<file path="config.mk">
export PLATFORM = asap7
export DESIGN_NAME = b_lut_rom_arbiter_flat
export DESIGN_NICKNAME = d
export VERILOG_FILES = /design/src/rtl/b_lut_rom_arbiter_if.sv /design/src/rtl/b_lut_rom_arbiter.sv /design/src/flat_wrapper.sv
export SDC_FILE = /design/constraint.sdc
export NUM_CORES = 1
export LEC_CHECK = 0
export ABC_AREA = 1
export BUFFER_PORTS_ARGS = -buffer_cell BUFx4_ASAP7_75t_R
export CORE_UTILIZATION = 48
export CORNER = WC
export DETAILED_ROUTE_END_ITERATION = 8
export GPL_ROUTABILITY_DRIVEN = 0
export PLACE_DENSITY = 0.95
export SETUP_SLACK_MARGIN = 30.0
export SYNTH_ARGS = -nofsm -noshare
export SYNTH_HDL_FRONTEND = slang
export SYNTH_SLANG_ARGS = --single-unit
</file>
<file path="constraint.sdc">
# times in ps, capacitances in fF
create_clock -name clk -period 1240 [get_ports clk]
set_input_delay 62 -clock clk [delete_from_list [all_inputs] [get_ports clk]]
set_output_delay 62 -clock clk [all_outputs]
set_load 10 [all_outputs]
</file>
<file path="src/rtl/b_lut_rom_arbiter_if.sv">
// b_lut_rom_arbiter_if: requester/ROM bundle between filter stages, arbiter and B_LUT ROM wrapper
interface b_lut_rom_arbiter_if #(
  parameter int NUM_REQ = 4,
  parameter int ADDR_WIDTH = 10,
  parameter int DATA_WIDTH = 32
);
  logic en;
  logic [NUM_REQ-1:0] req;
  logic [NUM_REQ*ADDR_WIDTH-1:0] req_addr;
  logic [NUM_REQ-1:0] gnt;
  logic [NUM_REQ-1:0] rsp_valid;
  logic [DATA_WIDTH-1:0] rsp_data;
  logic busy;
  logic [ADDR_WIDTH-1:0] rom_addr;
  logic rom_clk_en;
  logic rom_rd_oce;
  logic [DATA_WIDTH-1:0] rom_rd_data;
  modport master (
    output en, req, req_addr, rom_rd_data,
    input gnt, rsp_valid, rsp_data, busy, rom_addr, rom_clk_en, rom_rd_oce
  );
  modport slave (
    input en, req, req_addr, rom_rd_data,
    output gnt, rsp_valid, rsp_data, busy, rom_addr, rom_clk_en, rom_rd_oce
  );
endinterface

</file>
<file path="src/rtl/b_lut_rom_arbiter.sv">
// b_lut_rom_arbiter: round-robin sharing of the single-port B_LUT ROM with tags tracking each read to its requester
module b_lut_rom_arbiter #(
  parameter int NUM_REQ = 4,
  parameter int ADDR_WIDTH = 10,
  parameter int DATA_WIDTH = 32,
  parameter int RD_LATENCY = 1
) (
  input logic clk,
  input logic rst,
  b_lut_rom_arbiter_if.slave bus
);
  localparam int PW = $clog2(NUM_REQ);
  localparam logic [PW:0] NR = NUM_REQ[PW:0];
  logic [PW-1:0] ptr_q, ptr_d, off, win;
  logic [PW:0] sum, nxt;
  logic found;
  logic [NUM_REQ-1:0] act, gnt;
  logic [2*NUM_REQ-1:0] rot;
  logic [RD_LATENCY-1:0][NUM_REQ-1:0] tag_q, tag_d;
  assign act = bus.req & {NUM_REQ{bus.en & ~rst}};
  assign rot = {act, act} >> ptr_q;
  // pick the first active request at or above ptr, wrapping; advance ptr past the winner
  always_comb begin
    off = '0;
    found = 1'b0;
    for (int k = NUM_REQ - 1; k >= 0; k--) begin
      if (rot[k]) begin
        off = PW'(k);
        found = 1'b1;
      end
    end
    sum = {1'b0, ptr_q} + {1'b0, off};
    win = sum >= NR ? PW'(sum - NR) : sum[PW-1:0];
    nxt = {1'b0, win} + 1'b1;
    gnt = found ? {{(NUM_REQ-1){1'b0}}, 1'b1} << win : '0;
    ptr_d = found ? (nxt == NR ? '0 : nxt[PW-1:0]) : ptr_q;
    tag_d = tag_q << NUM_REQ;
    tag_d[0] = gnt;
  end
  // pointer and tag pipeline; reset drops every in-flight tag at once
  always_ff @(posedge clk or posedge rst) begin
    if (rst) begin
      ptr_q <= '0;
      tag_q <= '0;
    end else begin
      ptr_q <= ptr_d;
      tag_q <= tag_d;
    end
  end
  assign bus.gnt = gnt;
  assign bus.rom_addr = found ? bus.req_addr[win*ADDR_WIDTH +: ADDR_WIDTH] : '0;
  assign bus.rsp_valid = tag_q[RD_LATENCY-1];
  assign bus.rsp_data = bus.rom_rd_data[DATA_WIDTH-1:0];
  assign bus.busy = |tag_q;
  assign bus.rom_clk_en = found | (|tag_q);
  assign bus.rom_rd_oce = (RD_LATENCY > 1) && (|tag_q[0]);
endmodule
</file>
<file path="src/flat_wrapper.sv">
// flat-port wrapper written by rule: the top's interface ports become plain ports
module b_lut_rom_arbiter_flat 
#(
  parameter int NUM_REQ = 4,
  parameter int ADDR_WIDTH = 10,
  parameter int DATA_WIDTH = 32,
  parameter int RD_LATENCY = 1
)
  (clk, rst, bus_en, bus_req, bus_req_addr, bus_rom_rd_data, bus_gnt, bus_rsp_valid, bus_rsp_data, bus_busy, bus_rom_addr, bus_rom_clk_en, bus_rom_rd_oce);
  b_lut_rom_arbiter_if #(.NUM_REQ(NUM_REQ), .ADDR_WIDTH(ADDR_WIDTH), .DATA_WIDTH(DATA_WIDTH)) bus_i ();
  input logic clk;
  input logic rst;
  input wire logic [$bits(bus_i.en)-1:0] bus_en;
  input wire logic [$bits(bus_i.req)-1:0] bus_req;
  input wire logic [$bits(bus_i.req_addr)-1:0] bus_req_addr;
  input wire logic [$bits(bus_i.rom_rd_data)-1:0] bus_rom_rd_data;
  output wire logic [$bits(bus_i.gnt)-1:0] bus_gnt;
  output wire logic [$bits(bus_i.rsp_valid)-1:0] bus_rsp_valid;
  output wire logic [$bits(bus_i.rsp_data)-1:0] bus_rsp_data;
  output wire logic [$bits(bus_i.busy)-1:0] bus_busy;
  output wire logic [$bits(bus_i.rom_addr)-1:0] bus_rom_addr;
  output wire logic [$bits(bus_i.rom_clk_en)-1:0] bus_rom_clk_en;
  output wire logic [$bits(bus_i.rom_rd_oce)-1:0] bus_rom_rd_oce;
  assign bus_i.en = bus_en;
  assign bus_i.req = bus_req;
  assign bus_i.req_addr = bus_req_addr;
  assign bus_i.rom_rd_data = bus_rom_rd_data;
  assign bus_gnt = bus_i.gnt;
  assign bus_rsp_valid = bus_i.rsp_valid;
  assign bus_rsp_data = bus_i.rsp_data;
  assign bus_busy = bus_i.busy;
  assign bus_rom_addr = bus_i.rom_addr;
  assign bus_rom_clk_en = bus_i.rom_clk_en;
  assign bus_rom_rd_oce = bus_i.rom_rd_oce;
  b_lut_rom_arbiter #(.NUM_REQ(NUM_REQ), .ADDR_WIDTH(ADDR_WIDTH), .DATA_WIDTH(DATA_WIDTH), .RD_LATENCY(RD_LATENCY)) u_core (.clk(clk), .rst(rst), .bus(bus_i));
endmodule
</file>
<file path="asap7_excerpts/config.mk">
# From asap7/config.mk (excerpt)
# The design's config.mk overrides what is set with ?=.
export DONT_USE_CELLS          = *x1p*_ASAP7* *xp*_ASAP7*
export DONT_USE_CELLS          += SDF* ICG*
export IO_PLACER_H             ?= M4
export IO_PLACER_V             ?= M5
export PLACE_DENSITY ?= 0.60
export MIN_ROUTING_LAYER       ?= M2
export MIN_CLK_ROUTING_LAYER   ?= M4
export MAX_ROUTING_LAYER       ?= M7
</file>
<file path="asap7_excerpts/tech.lef">
# From asap7/lef/asap7_tech_1x_201209.lef (excerpt)
LAYER M2
  TYPE ROUTING ;
  DIRECTION HORIZONTAL ;
  WIDTH 0.018 ;
  PITCH 0.045 0.036 ;
END M2
LAYER M3
  TYPE ROUTING ;
  DIRECTION VERTICAL ;
  PITCH 0.036 ;
  WIDTH 0.018 ;
END M3
LAYER M4
  TYPE ROUTING ;
  DIRECTION HORIZONTAL ;
  PITCH 0.048 ;
  WIDTH 0.024 ;
END M4
LAYER M5
  TYPE ROUTING ;
  DIRECTION VERTICAL ;
  PITCH 0.048 ;
  WIDTH 0.024 ;
END M5
LAYER M6
  TYPE ROUTING ;
  DIRECTION HORIZONTAL ;
  PITCH 0.064 ;
  WIDTH 0.032 ;
END M6
LAYER M7
  TYPE ROUTING ;
  DIRECTION VERTICAL ;
  PITCH 0.064 ;
  WIDTH 0.032 ;
  TYPE ROUTING ;
  DIRECTION VERTICAL ;
END M7
# From asap7/lef/asap7sc7p5t_28_R_1x_220121a.lef (excerpt)
SITE asap7sc7p5t
  CLASS CORE ;
  SIZE 0.054 BY 0.270 ;
END asap7sc7p5t
</file>
<file path="asap7_excerpts/setRC.tcl">
# From asap7/setRC.tcl (excerpt)
# Resistance in kohm and capacitance in fF, per um of wire. Final timing uses extracted values instead.
set_layer_rc -layer M2 -resistance 4.62311E-02 -capacitance 1.84542E-01
set_layer_rc -layer M3 -resistance 3.63251E-02 -capacitance 1.53955E-01
set_layer_rc -layer M4 -resistance 2.03083E-02 -capacitance 1.89434E-01
set_layer_rc -layer M5 -resistance 1.93005E-02 -capacitance 1.71593E-01
set_layer_rc -layer M6 -resistance 1.18619E-02 -capacitance 1.76146E-01
set_layer_rc -layer M7 -resistance 1.25311E-02 -capacitance 1.47030E-01
set_wire_rc -signal -resistance 3.23151E-02 -capacitance 1.73323E-01
set_wire_rc -clock -resistance 5.13971E-02 -capacitance 1.44549E-01
</file>
<file path="asap7_excerpts/cells.lib">
/* Excerpt of the cell library that the flow read, with its values unchanged. It holds, for a
   selection of cell families, the type with the most instances after synthesis of the first run. It
   also covers part of the worst setup path after layout of the first run. Some of that path's arcs
   have their delay table, in full. All files have the units and conditions of the first. Everything
   else is left out. */
/* asap7/lib/NLDM/asap7sc7p5t_AO_RVT_SS_nldm_211120.lib.gz */
library (asap7sc7p5t_AO_RVT_SS_nldm_211120) {
  delay_model : table_lookup;
  capacitive_load_unit (1,ff);
  leakage_power_unit : "1pW";
  time_unit : "1ps";
  voltage_unit : "1V";
  nom_temperature : 100;
  nom_voltage : 0.63;
  operating_conditions (PVT_0P63V_100C) {
    process : 1;
    temperature : 100;
    voltage : 0.63;
  }
  cell (AOI21x1_ASAP7_75t_R) {
    area : 0.11664;
    leakage_power () {
      value : 1808.77;
    }
    pin (Y) {
      direction : output;
      function : "(!A1 * !B) + (!A2 * !B)";
    }
    pin (A1) {
      direction : input;
      capacitance : 1.02945;
    }
    pin (A2) {
      direction : input;
      capacitance : 0.885352;
    }
    pin (B) {
      direction : input;
      capacitance : 1.06635;
    }
  }
}
/* asap7/lib/NLDM/asap7sc7p5t_INVBUF_RVT_SS_nldm_220122.lib.gz */
library (asap7sc7p5t_INVBUF_RVT_SS_nldm_211120) {
  lu_table_template (delay_template_7x7_x1) {
    variable_1 : input_net_transition;
    variable_2 : total_output_net_capacitance;
  }
  cell (BUFx2_ASAP7_75t_R) {
    area : 0.0729;
    leakage_power () {
      value : 1885.9;
    }
    pin (Y) {
      direction : output;
      function : "A";
    }
    pin (A) {
      direction : input;
      capacitance : 0.5065;
    }
  }
  cell (BUFx4_ASAP7_75t_R) {
    area : 0.10206;
    pin (Y) {
      direction : output;
      function : "A";
      timing () {
        related_pin : "A";
        timing_sense : positive_unate;
        timing_type : combinational;
        cell_fall (delay_template_7x7_x1) {
          index_1 ("5, 10, 20, 40, 80, 160, 320");
          index_2 ("2.88, 5.76, 11.52, 23.04, 46.08, 92.16, 184.32");
          values ( \
            "39.754, 45.3062, 54.242, 69.6961, 98.4042, 154.572, 266.457", \
            "41.3493, 46.899, 55.8737, 71.2988, 99.9874, 156.179, 268.107", \
            "44.8485, 50.4083, 59.4001, 74.8202, 103.532, 159.745, 271.653", \
            "52.3152, 57.8161, 66.8055, 82.2616, 110.973, 167.198, 279.097", \
            "66.2139, 71.813, 80.8017, 96.1431, 124.639, 180.904, 293.059", \
            "86.3026, 92.5362, 102.195, 118.1, 146.905, 202.523, 314.259", \
            "112.779, 119.771, 130.383, 147.168, 176.588, 232.386, 343.491" \
          );
        }
      }
    }
    pin (A) {
      direction : input;
      capacitance : 0.511385;
    }
  }
  cell (INVx4_ASAP7_75t_R) {
    area : 0.08748;
    pin (Y) {
      direction : output;
      function : "!A";
      timing () {
        related_pin : "A";
        timing_sense : negative_unate;
        timing_type : combinational;
        cell_fall (delay_template_7x7_x1) {
          index_1 ("5, 10, 20, 40, 80, 160, 320");
          index_2 ("2.88, 5.76, 11.52, 23.04, 46.08, 92.16, 184.32");
          values ( \
            "7.70976, 11.2413, 18.2451, 32.2159, 60.1782, 116.112, 227.898", \
            "9.56496, 13.1347, 20.1504, 34.0861, 62.0793, 117.882, 229.699", \
            "12.7485, 16.8706, 24.0388, 38.1007, 66.0984, 121.776, 233.512", \
            "17.1784, 22.9865, 31.6428, 45.6489, 73.6816, 129.7, 241.129", \
            "23.169, 31.2518, 43.417, 60.9618, 89.1489, 144.35, 255.389", \
            "31.1597, 42.3885, 59.3723, 84.2743, 119.596, 175.844, 287.706", \
            "41.7039, 57.6585, 81.3109, 115.935, 165.69, 236.954, 350.07" \
          );
        }
      }
    }
    pin (A) {
      direction : input;
      capacitance : 2.17094;
    }
  }
}
/* asap7/lib/NLDM/asap7sc7p5t_OA_RVT_SS_nldm_211120.lib.gz */
library (asap7sc7p5t_OA_RVT_SS_nldm_211120) {
  cell (OAI21x1_ASAP7_75t_R) {
    area : 0.11664;
    leakage_power () {
      value : 1909.21;
    }
    pin (Y) {
      direction : output;
      function : "(!A1 * !A2) + (!B)";
    }
    pin (A1) {
      direction : input;
      capacitance : 1.02824;
    }
    pin (A2) {
      direction : input;
      capacitance : 0.874367;
    }
    pin (B) {
      direction : input;
      capacitance : 1.16756;
    }
  }
}
/* asap7/lib/NLDM/asap7sc7p5t_SIMPLE_RVT_SS_nldm_211120.lib.gz */
library (asap7sc7p5t_SIMPLE_RVT_SS_nldm_211120) {
  lu_table_template (delay_template_7x7_x1) {
    variable_1 : input_net_transition;
    variable_2 : total_output_net_capacitance;
  }
  cell (NAND2x1_ASAP7_75t_R) {
    area : 0.08748;
    leakage_power () {
      value : 1019.9;
    }
    pin (Y) {
      direction : output;
      function : "(!A) + (!B)";
      timing () {
        related_pin : "A";
        timing_sense : negative_unate;
        timing_type : combinational;
        cell_fall (delay_template_7x7_x1) {
          index_1 ("5, 10, 20, 40, 80, 160, 320");
          index_2 ("0.72, 1.44, 2.88, 5.76, 11.52, 23.04, 46.08");
          values ( \
            "10.402, 13.6025, 19.934, 32.554, 57.7606, 108.158, 208.919", \
            "12.0322, 15.2586, 21.6163, 34.2424, 59.4611, 109.865, 210.637", \
            "14.6827, 18.1063, 24.5065, 37.1576, 62.3612, 112.783, 213.525", \
            "18.3263, 22.4295, 29.7093, 42.6, 67.7948, 118.3, 218.948", \
            "23.3257, 28.7459, 37.6811, 52.6073, 78.271, 128.941, 229.611", \
            "28.8695, 36.6375, 48.7152, 67.6634, 98.083, 150.588, 250.867", \
            "33.6787, 45.0014, 62.3365, 88.6727, 127.749, 188.975, 294.827" \
          );
        }
      }
    }
    pin (A) {
      direction : input;
      capacitance : 0.924899;
    }
    pin (B) {
      direction : input;
      capacitance : 0.924444;
    }
  }
}
</file>
# The excerpt's cells in the synthesized netlist of the first run
# synth_cell_usage
lib_cell,count,area_um2
OAI21x1,44,5.132
BUFx2,36,2.624
AOI21x1,27,3.149
NAND2x1,25,2.187
INVx4,2,0.175
other types (19),87,10.935
total,221,24.203

# Worst setup path after layout of the first run, arc by arc
# Extracted parasitics: loads include the wires, and delays are computed at the effective capacitance, not at the whole load.
# layout_path_start
path_kind,flip-flop to output port
launch_clock_arrival_ps,51.6
# layout_arcs
lib_cell,pins,edge_in_out,input_wire_delay_ps,input_transition_ps,load_fF,arc_delay_ps
DFFASRHQNx1,CLK -> QN,rise -> rise,0.0,18.0,16.00,190.7
INVx4,A -> Y,rise -> fall,1.9,251.6,13.59,76.3
AOI21x1,B -> Y,fall -> rise,2.7,93.8,2.28,48.2
OAI21x1,A1 -> Y,rise -> fall,0.1,61.2,1.79,27.4
NAND2x2,A -> Y,fall -> rise,0.1,61.9,5.81,49.8
INVx1,A -> Y,rise -> fall,0.4,60.3,2.33,34.1
OAI21x1,A1 -> Y,fall -> rise,0.2,38.1,0.56,23.2
BUFx2,A -> Y,rise -> rise,0.0,45.7,19.80,96.6
NAND2x1,A -> Y,rise -> fall,1.1,154.3,9.39,84.8
AND2x2,B -> Y,fall -> fall,1.1,136.8,0.91,60.9
OAI21x1,A2 -> Y,fall -> rise,0.0,18.0,1.27,21.9
AOI21x1,A2 -> Y,rise -> fall,0.2,34.9,0.68,17.4
BUFx4,A -> Y,fall -> fall,0.1,47.0,10.27,66.6
# layout_capture
t_arrival_ps,858.8
t_required_ps,1178.0
setup_slack_ps,319.2

==> flow_metrics.env, run 1 <==
export IMPL_netlist_area_um2=24.2
export IMPL_remaining_drc_errors=0
export IMPL_routed_via_density=6.43
export IMPL_grt_ovfl_total=0
export IMPL_ys_seq_area_share_pct=9.40
export IMPL_n_fill_cell=249
export IMPL_cts_root_buf="BUFx2"
export IMPL_detail_route_wl_per_cell_um=1.62
export IMPL_cts_setup_buffers=0
export IMPL_detail_route_antenna_nets=0
export IMPL_fin_crit_sh_pct=74.3
export IMPL_cpMostUsedCell="OAI21x1"
export IMPL_die_w_um=9.10
export IMPL_status="finished clean"
export IMPL_die_h_um=9.10
export IMPL_hold_path_class="input pin to asynchronous set/reset pin"
export IMPL_htree_levels=1
export IMPL_vias=1943
export IMPL_clockBufferDepth=2
export IMPL_synth_most_common_cell="OAI21x1"
export IMPL_reg2reg_to="u_core.ptr_q[1]$_DFFE_PP0P_"
export IMPL_grt_start_max_net_pins=24
export IMPL_yosys_register_bits=6
export IMPL_instances_no_fill=302
export IMPL_rsz0062_at_grt="no"
export IMPL_endpoint_kind="primary output"
export IMPL_worst_clock_skew_ps=2.25
export IMPL_multi_input_area_um2=17.1
export IMPL_slowest_delay_ps=191
export IMPL_seq_area_um2=2.27
export IMPL_numClockSinks=6
export IMPL_r2r_cells=11
export IMPL_synth_top_area_share_pct=21.2
export IMPL_row_count=26
export IMPL_post_route_util_pct=58.4
export IMPL_ys_top_cells_by_count="OAI21x1, BUFx2, AOI21x1"
export IMPL_ys_warn_count=1
export IMPL_place_area_um2=28.8
export IMPL_maxCapViolations=0
export IMPL_yosys_area_top_type="OAI21x1"
export IMPL_postSynthAreaPerCell_um2=0.110
export IMPL_io_pins=132
export IMPL_synth_top_flop_cell="DFFASRHQNx1"
export IMPL_critPathMaxFanout=21
export IMPL_coreArea_um2=49.7
export IMPL_finalSetupTns_ps=0
export IMPL_r2r_setup_slack_ps=480
export IMPL_cp_cell_sequence="INVx4 > AOI21x1 > OAI21x1 > NAND2x2 > INVx1 > OAI21x1 > BUFx2 > NAND2x1 > AND2x2 > OAI21x1 > AOI21x1 > BUFx4"
export IMPL_numCtsBuffers=3
export IMPL_synth_area_top_cells="OAI21x1, AOI21x1, BUFx2"
export IMPL_drtIter0Drc=17
export IMPL_dp_hpwl_um=424
export IMPL_place_inst=299
export IMPL_min_period_ps=921
export IMPL_syn_inst=221
export IMPL_clk_latency_ps=52
export IMPL_track_usage_pct=7.56
export IMPL_initial_utilization_pct=48.7
export IMPL_crit_slowest_cell="DFFASRHQNx1"
export IMPL_start_kind="flip-flop"
export IMPL_worstReg2RegStart="u_core.ptr_q[0]$_DFFE_PP0P_"
export IMPL_dieArea_um2=82.8
export IMPL_synth_async_reset_ratio_pct=100
export IMPL_yosysUniqueCellTypes=24
export IMPL_port_buffers=66
export IMPL_max_clock_freq_mhz=1090
export IMPL_finalHoldViolCount=0
export IMPL_cp_required_ps=1178
export IMPL_ctsHoldBuffers=0
export IMPL_slew_violations=0
export IMPL_worstSetupPathType="flip-flop to primary output"
export IMPL_first_pass_iters=3
export IMPL_syn_to_final_growth_pct=19.8
export IMPL_layout_drive_gt1_share_pct=39.6
export IMPL_cts_tree="done"
export IMPL_diodes=0
export IMPL_setup_viol=0
export IMPL_worstMarginPinSlew_ps=252
export IMPL_grt_pass1_wl_um=786
export IMPL_wirelength_um=488
export IMPL_clkTransAtPathRegs_ps=18
export IMPL_grt_pass1_vias=1823
export IMPL_relSlewSlack_pct=21.4
export IMPL_final_area_um2=29.0
export IMPL_crit_arrival_ps=859
export IMPL_ctsResizeCount=0
export IMPL_finalNetCount=331
-- how the worst max path moves through the flow --
stage	startpoint	to	slack (ps)	depth (start not counted)
2_1_floorplan	u_core.ptr_q[0]$_DFFE_PP0P_	bus_rom_addr[1]	664	12
3_3_place_gp	u_core.ptr_q[0]$_DFFE_PP0P_	bus_rom_addr[3]	391	12
3_5_place_dp	u_core.ptr_q[0]$_DFFE_PP0P_	bus_rom_addr[3]	379	12
4_1_cts	u_core.ptr_q[0]$_DFFE_PP0P_	bus_rom_addr[3]	318	12
5_1_grt	u_core.ptr_q[0]$_DFFE_PP0P_	bus_rom_addr[7]	283	11
6_report	u_core.ptr_q[0]$_DFFE_PP0P_	bus_rom_addr[3]	319	12
-- critical path: cells and delay by family, from the launching register on --
kind / cells / cell delay [ps]
AOI/OAI and AO/OA: 5 / 138
buffers and inverters: 4 / 274
DFF: 1 / 191
and+or+nand+nor: 3 / 196
-- through the flow --
step           worst slack, ps  hold slack, ps
2_1_floorplan              664            42.2
3_3_place_gp               391            88.7
3_5_place_dp               379            89.1
4_1_cts                    318            31.7
5_1_grt                    283            30.1
6_report                   319            32.2
-- cell type report --
| class | instances | share of cell area [%] |
|---|---|---|
| Timing Repair Buffer | 67 | 23.5 |
| Multi-Input combinational cell | 152 | 59.0 |
| Sequential cell | 6 | 7.84 |
| Inverter | 15 | 2.66 |
| Tap cell | 52 | 5.23 |
| Tie cell | 7 | 1.06 |
| Clock buffer | 3 | 0.754 |
-- sequential cells by signal (all words and copies together), names as in the netlist --
name,cells
u_core.bus.rsp_valid,4
u_core.ptr_q,2
-- placed cells by master (no fill, tap or decap) --
| master | instances |
|---|---|
| NAND3x1 | 10 |
| DFFASRHQNx1 | 6 |
| INVx2 | 2 |
| OR4x1 | 1 |
| INVx1 | 11 |
| NOR2x1 | 7 |
| OAI21x1 | 44 |
| BUFx4 | 66 |
| BUFx2 | 4 |
| NOR2x2 | 3 |
| AND3x1 | 10 |
| AND2x2 | 11 |
| TIELOx1 | 1 |
| NAND3x2 | 1 |
| TIEHIx1 | 6 |
| OR2x2 | 1 |
| NAND2x1 | 25 |
| NOR3x1 | 3 |
| INVx4 | 2 |
| AOI21x1 | 27 |
| NAND2x2 | 6 |
| OA21x2 | 3 |
-- logic make-up after synthesis --
| kind of cell | after synthesis | synth area share, % |
|---|---|---|
| compound gates | 74 | 35.5 |
| other cells | 2 | 0.361 |
| simple gates | 78 | 35.2 |
| flops | 6 | 9.40 |
| buf+inv | 61 | 19.6 |
-- routing by layer --
metal | global-route usage [%] | wire length (um) | up-vias
M7 | 0 | 0 | -
M2 | 15.6 | 155 | 970
M1 | - | - | 750
M3 | 14.3 | 235 | 119
M4 | 2.52 | 50 | 94
M5 | 4.46 | 44 | 10
M6 | 0.337 | 1 | 0
Power of run 1 is left out: the tool's default activity adds up to more than one toggle a clock period on the data nets, which glitch-free logic cannot reach.
==> run 2, diff against run 1 <==
- CORE_UTILIZATION: 48 -> 44
- PLACE_DENSITY: 0.95 -> 0.89
- clock period: 1240 -> 930 ps (I/O delays scaled with it)
==> flow_metrics.env, run 2 (synthesis gave the netlist of run 1 again) <==
export IMPL_final_common_cell="BUFx4"
export IMPL_diodes=0
export IMPL_port_buffers=66
export IMPL_detail_route_wl_per_cell_um=1.64
export IMPL_wirelength_um=505
export IMPL_maxCapViolations=0
export IMPL_remaining_drc_errors=0
export IMPL_cts_root_buf="BUFx2"
export IMPL_n_fill_cell=300
export IMPL_grt_start_max_net_pins=24
export IMPL_start_kind="flip-flop"
export IMPL_coreArea_um2=53.5
export IMPL_clockBufferDepth=2
export IMPL_cts_tree="done"
export IMPL_htree_levels=1
export IMPL_min_period_ps=800
export IMPL_vias=1926
export IMPL_track_usage_pct=7.28
export IMPL_status="finished clean"
export IMPL_grt_ovfl_total=0
export IMPL_finalNetCount=334
export IMPL_detail_route_antenna_nets=0
export IMPL_clkTransAtPathRegs_ps=18
export IMPL_worstMarginPinSlew_ps=208
export IMPL_fin_crit_sh_pct=86.0
export IMPL_worst_clock_skew_ps=2.24
export IMPL_ctsResizeCount=0
export IMPL_crit_arrival_ps=753
export IMPL_finalHoldViolCount=0
export IMPL_clk_latency_ps=51
export IMPL_cp_required_ps=884
export IMPL_row_count=27
export IMPL_dieArea_um2=88.7
export IMPL_grt_pass1_vias=1914
export IMPL_syn_to_final_growth_pct=21.0
export IMPL_die_h_um=9.42
export IMPL_layout_drive_gt1_share_pct=40.3
export IMPL_largest_reg_flops=4
export IMPL_rsz0062_at_grt="no"
export IMPL_cts_setup_buffers=0
export IMPL_critPathMaxFanout=23
export IMPL_dp_hpwl_um=437
export IMPL_first_pass_iters=2
export IMPL_relSlewSlack_pct=34.9
export IMPL_slew_violations=0
export IMPL_setup_viol=0
export IMPL_grt_pass1_wl_um=843
export IMPL_io_pins=132
export IMPL_final_cell_mix="BUFx4, OAI21x1, AOI21x1"
export IMPL_drtIter0Drc=26
export IMPL_worstSetupPathType="flip-flop to primary output"
export IMPL_die_w_um=9.42
export IMPL_initial_utilization_pct=45.2
export IMPL_finalSetupTns_ps=0
export IMPL_max_clock_freq_mhz=1250
export IMPL_numClockSinks=6
export IMPL_endpoint_kind="primary output"
export IMPL_routed_via_density=6.27
export IMPL_hold_path_class="input pin to asynchronous set/reset pin"
export IMPL_numCtsBuffers=3
export IMPL_ctsHoldBuffers=0
run 2: cell types whose count changed in the layout (fill, tap and decap cells not counted), sizes merged:
cell,change
BUF,+3
run 2: cell type report:
class | instances | area [um^2] | area share, %
clock buffer | 3 | 0.219 | 0.747
inverter | 15 | 0.773 | 2.64
multi-input combinational | 152 | 17.1 | 58.4
sequential | 6 | 2.27 | 7.77
tap | 54 | 1.57 | 5.38
tie | 7 | 0.306 | 1.05
timing repair buffer | 70 | 7.03 | 24.0
run 2: critical path, stage by stage (launching register included):
cell and delay (ps):
DFFASRHQNx1 109, BUFx2 76, AOI21x1 43, OAI21x1 27, NAND2x2 34, OAI21x1 35, NAND3x2 98, OAI21x1 43
NAND2x1 105, NAND2x1 36, AOI21x1 22, BUFx4 63
run 2: layer usage:
layer | routed length (um) | global-route usage (%)
M6 | 2 | 0.602
M5 | 58 | 5.01
M2 | 169 | 14.7
M3 | 227 | 13.4
M4 | 48 | 2.33
M7 | 0 | 0
run 2: path summary, 6_finish.rpt:
kind | from | end | slack [ps] | cells after the start
max | u_core.ptr_q[0]$_DFFE_PP0P_ | bus_rom_addr[3] | 130 | 11
min | rst | u_core.bus.rsp_valid[3]$_DFF_PP0_ | 17 | 2
max reg2reg | u_core.ptr_q[0]$_DFFE_PP0P_ | u_core.bus.rsp_valid[3]$_DFF_PP0_ | 271 | 9
min reg2reg | u_core.ptr_q[0]$_DFFE_PP0P_ | u_core.ptr_q[0]$_DFFE_PP0P_ | 160 | 2
max in group asynchronous | rst | u_core.bus.rsp_valid[2]$_DFF_PP0_ | 895 | 2
min in group clk | bus_rom_rd_data[14] | bus_rsp_data[14] | 93 | 0
run 2: through the flow:
stage	util, %	setup slack (ps)	instance area (um^2)	instances	hold slack (ps)
after floorplan	-	369	24.4	226	26.7
after global placement	54.3	202	29.1	304	73.1
after detailed placement	54.3	192	29.1	304	73.5
after CTS	54.7	132	29.3	307	16.2
after global routing	54.7	101	29.3	307	14.1
final	54.7	130	29.3	307	16.7
Power of run 2 is left out for the same reason.
==> run 3, diff against run 2 <==
- clock period: 930 -> 870 ps (I/O delays scaled with it)
==> flow_metrics.env, run 3 (synthesis gave the netlist of run 1 again) <==
export IMPL_grt_ovfl_total=0
export IMPL_setup_viol=0
export IMPL_clockBufferDepth=2
export IMPL_slew_violations=0
export IMPL_io_pins=132
export IMPL_first_pass_iters=2
export IMPL_grt_start_max_net_pins=21
export IMPL_die_w_um=9.42
export IMPL_grt_pass1_vias=1944
export IMPL_min_period_ps=764
export IMPL_syn_to_final_growth_pct=21.3
export IMPL_largest_reg_flops=4
export IMPL_detail_route_wl_per_cell_um=1.65
export IMPL_critPathMaxFanout=11
export IMPL_cp_required_ps=827
export IMPL_ctsHoldBuffers=0
export IMPL_track_usage_pct=7.21
export IMPL_diodes=0
export IMPL_port_buffers=66
export IMPL_detail_route_antenna_nets=0
export IMPL_rsz0062_at_grt="no"
export IMPL_numClockSinks=6
export IMPL_maxCapViolations=0
export IMPL_post_route_worst_setup_slack_ps=106
export IMPL_cts_root_buf="BUFx2"
export IMPL_pre_cts_ws_ps=168
export IMPL_status="finished clean"
export IMPL_initial_utilization_pct=45.2
export IMPL_crit_arrival_ps=721
export IMPL_finalNetCount=335
export IMPL_layout_drive_gt1_share_pct=40.6
export IMPL_dieArea_um2=88.7
export IMPL_numCtsBuffers=3
export IMPL_finalHoldViolCount=0
export IMPL_ctsResizeCount=0
export IMPL_cts_setup_buffers=0
export IMPL_cts_tree="done"
export IMPL_coreArea_um2=53.5
export IMPL_wirelength_um=509
export IMPL_finalSetupTns_ps=0
export IMPL_worstMarginPinSlew_ps=200
export IMPL_grt_pass1_wl_um=837
export IMPL_htree_levels=1
export IMPL_clkTransAtPathRegs_ps=19
export IMPL_final_common_cell="BUFx4"
export IMPL_final_cell_mix="BUFx4, OAI21x1, AOI21x1"
export IMPL_fin_crit_sh_pct=87.8
export IMPL_routed_via_density=6.26
export IMPL_die_h_um=9.42
export IMPL_worst_clock_skew_ps=2.61
export IMPL_remaining_drc_errors=0
export IMPL_start_kind="flip-flop"
export IMPL_clk_latency_ps=52
export IMPL_relSlewSlack_pct=37.5
export IMPL_drtIter0Drc=26
export IMPL_dp_hpwl_um=435
export IMPL_max_clock_freq_mhz=1310
export IMPL_worstSetupPathType="flip-flop to primary output"
export IMPL_vias=1927
export IMPL_endpoint_kind="primary output"
export IMPL_row_count=27
export IMPL_hold_path_class="input pin to asynchronous set/reset pin"
[run 3: cell count changes in the layout (fill, tap and decap cells not counted)]
cell	change
BUFx2	+1
[run 3: worst paths after layout]
path                                        startpoint                           endpoint  slack, ps  cells after the start
min in group clk                   bus_rom_rd_data[15]                   bus_rsp_data[15]         87                      0
max reg2reg                u_core.ptr_q[0]$_DFFE_PP0P_        u_core.ptr_q[1]$_DFFE_PP0P_        243                     11
min                                                rst  u_core.bus.rsp_valid[3]$_DFF_PP0_         13                      2
min reg2reg                u_core.ptr_q[0]$_DFFE_PP0P_        u_core.ptr_q[0]$_DFFE_PP0P_        161                      2
max in group asynchronous                          rst  u_core.bus.rsp_valid[2]$_DFF_PP0_        838                      2
max                        u_core.ptr_q[0]$_DFFE_PP0P_                         bus_gnt[1]        106                     11
[run 3: metal layers]
metal / wire [um] / vias up / track usage [%]
M7: 0 / - / 0
M6: 2 / 0 / 0.602
M5: 56 / 16 / 4.67
M4: 53 / 97 / 2.56
M3: 225 / 104 / 12.8
M2: 171 / 952 / 15.1
M1: - / 758 / -
[run 3: metrics by stage]
stage / cells / area [um^2] / hold WS [ps] / util, %
floorplan: 226 / 24.4 / 23.7 / -
global placement: 305 / 29.1 / 70.2 / 54.4
global route: 308 / 29.3 / 11.5 / 54.8
finish: 308 / 29.3 / 13.2 / 54.8
CTS: 308 / 29.3 / 12.2 / 54.8
detailed placement: 305 / 29.1 / 70.3 / 54.4
[run 3: cell type report]
class	count	area, um^2
well taps	54	1.57
tie cells	7	0.306
clock buffers	3	0.219
multi-input cells	152	17.1
repair buffers	71	7.10
inverters	15	0.773
flip-flops and latches	6	2.27
fillers	286	24.2
[run 3: critical path: stages, from the launching register on]
cell and delay [ps]:
DFFASRHQNx1 109, BUFx2 78, AOI21x1 44, OAI21x1 28, NAND2x2 44, NAND2x2 29
INVx1 21, NAND2x1 35, INVx1 106, NOR2x1 67, AND2x2 48, BUFx4 55
Power of run 3 is left out for the same reason.
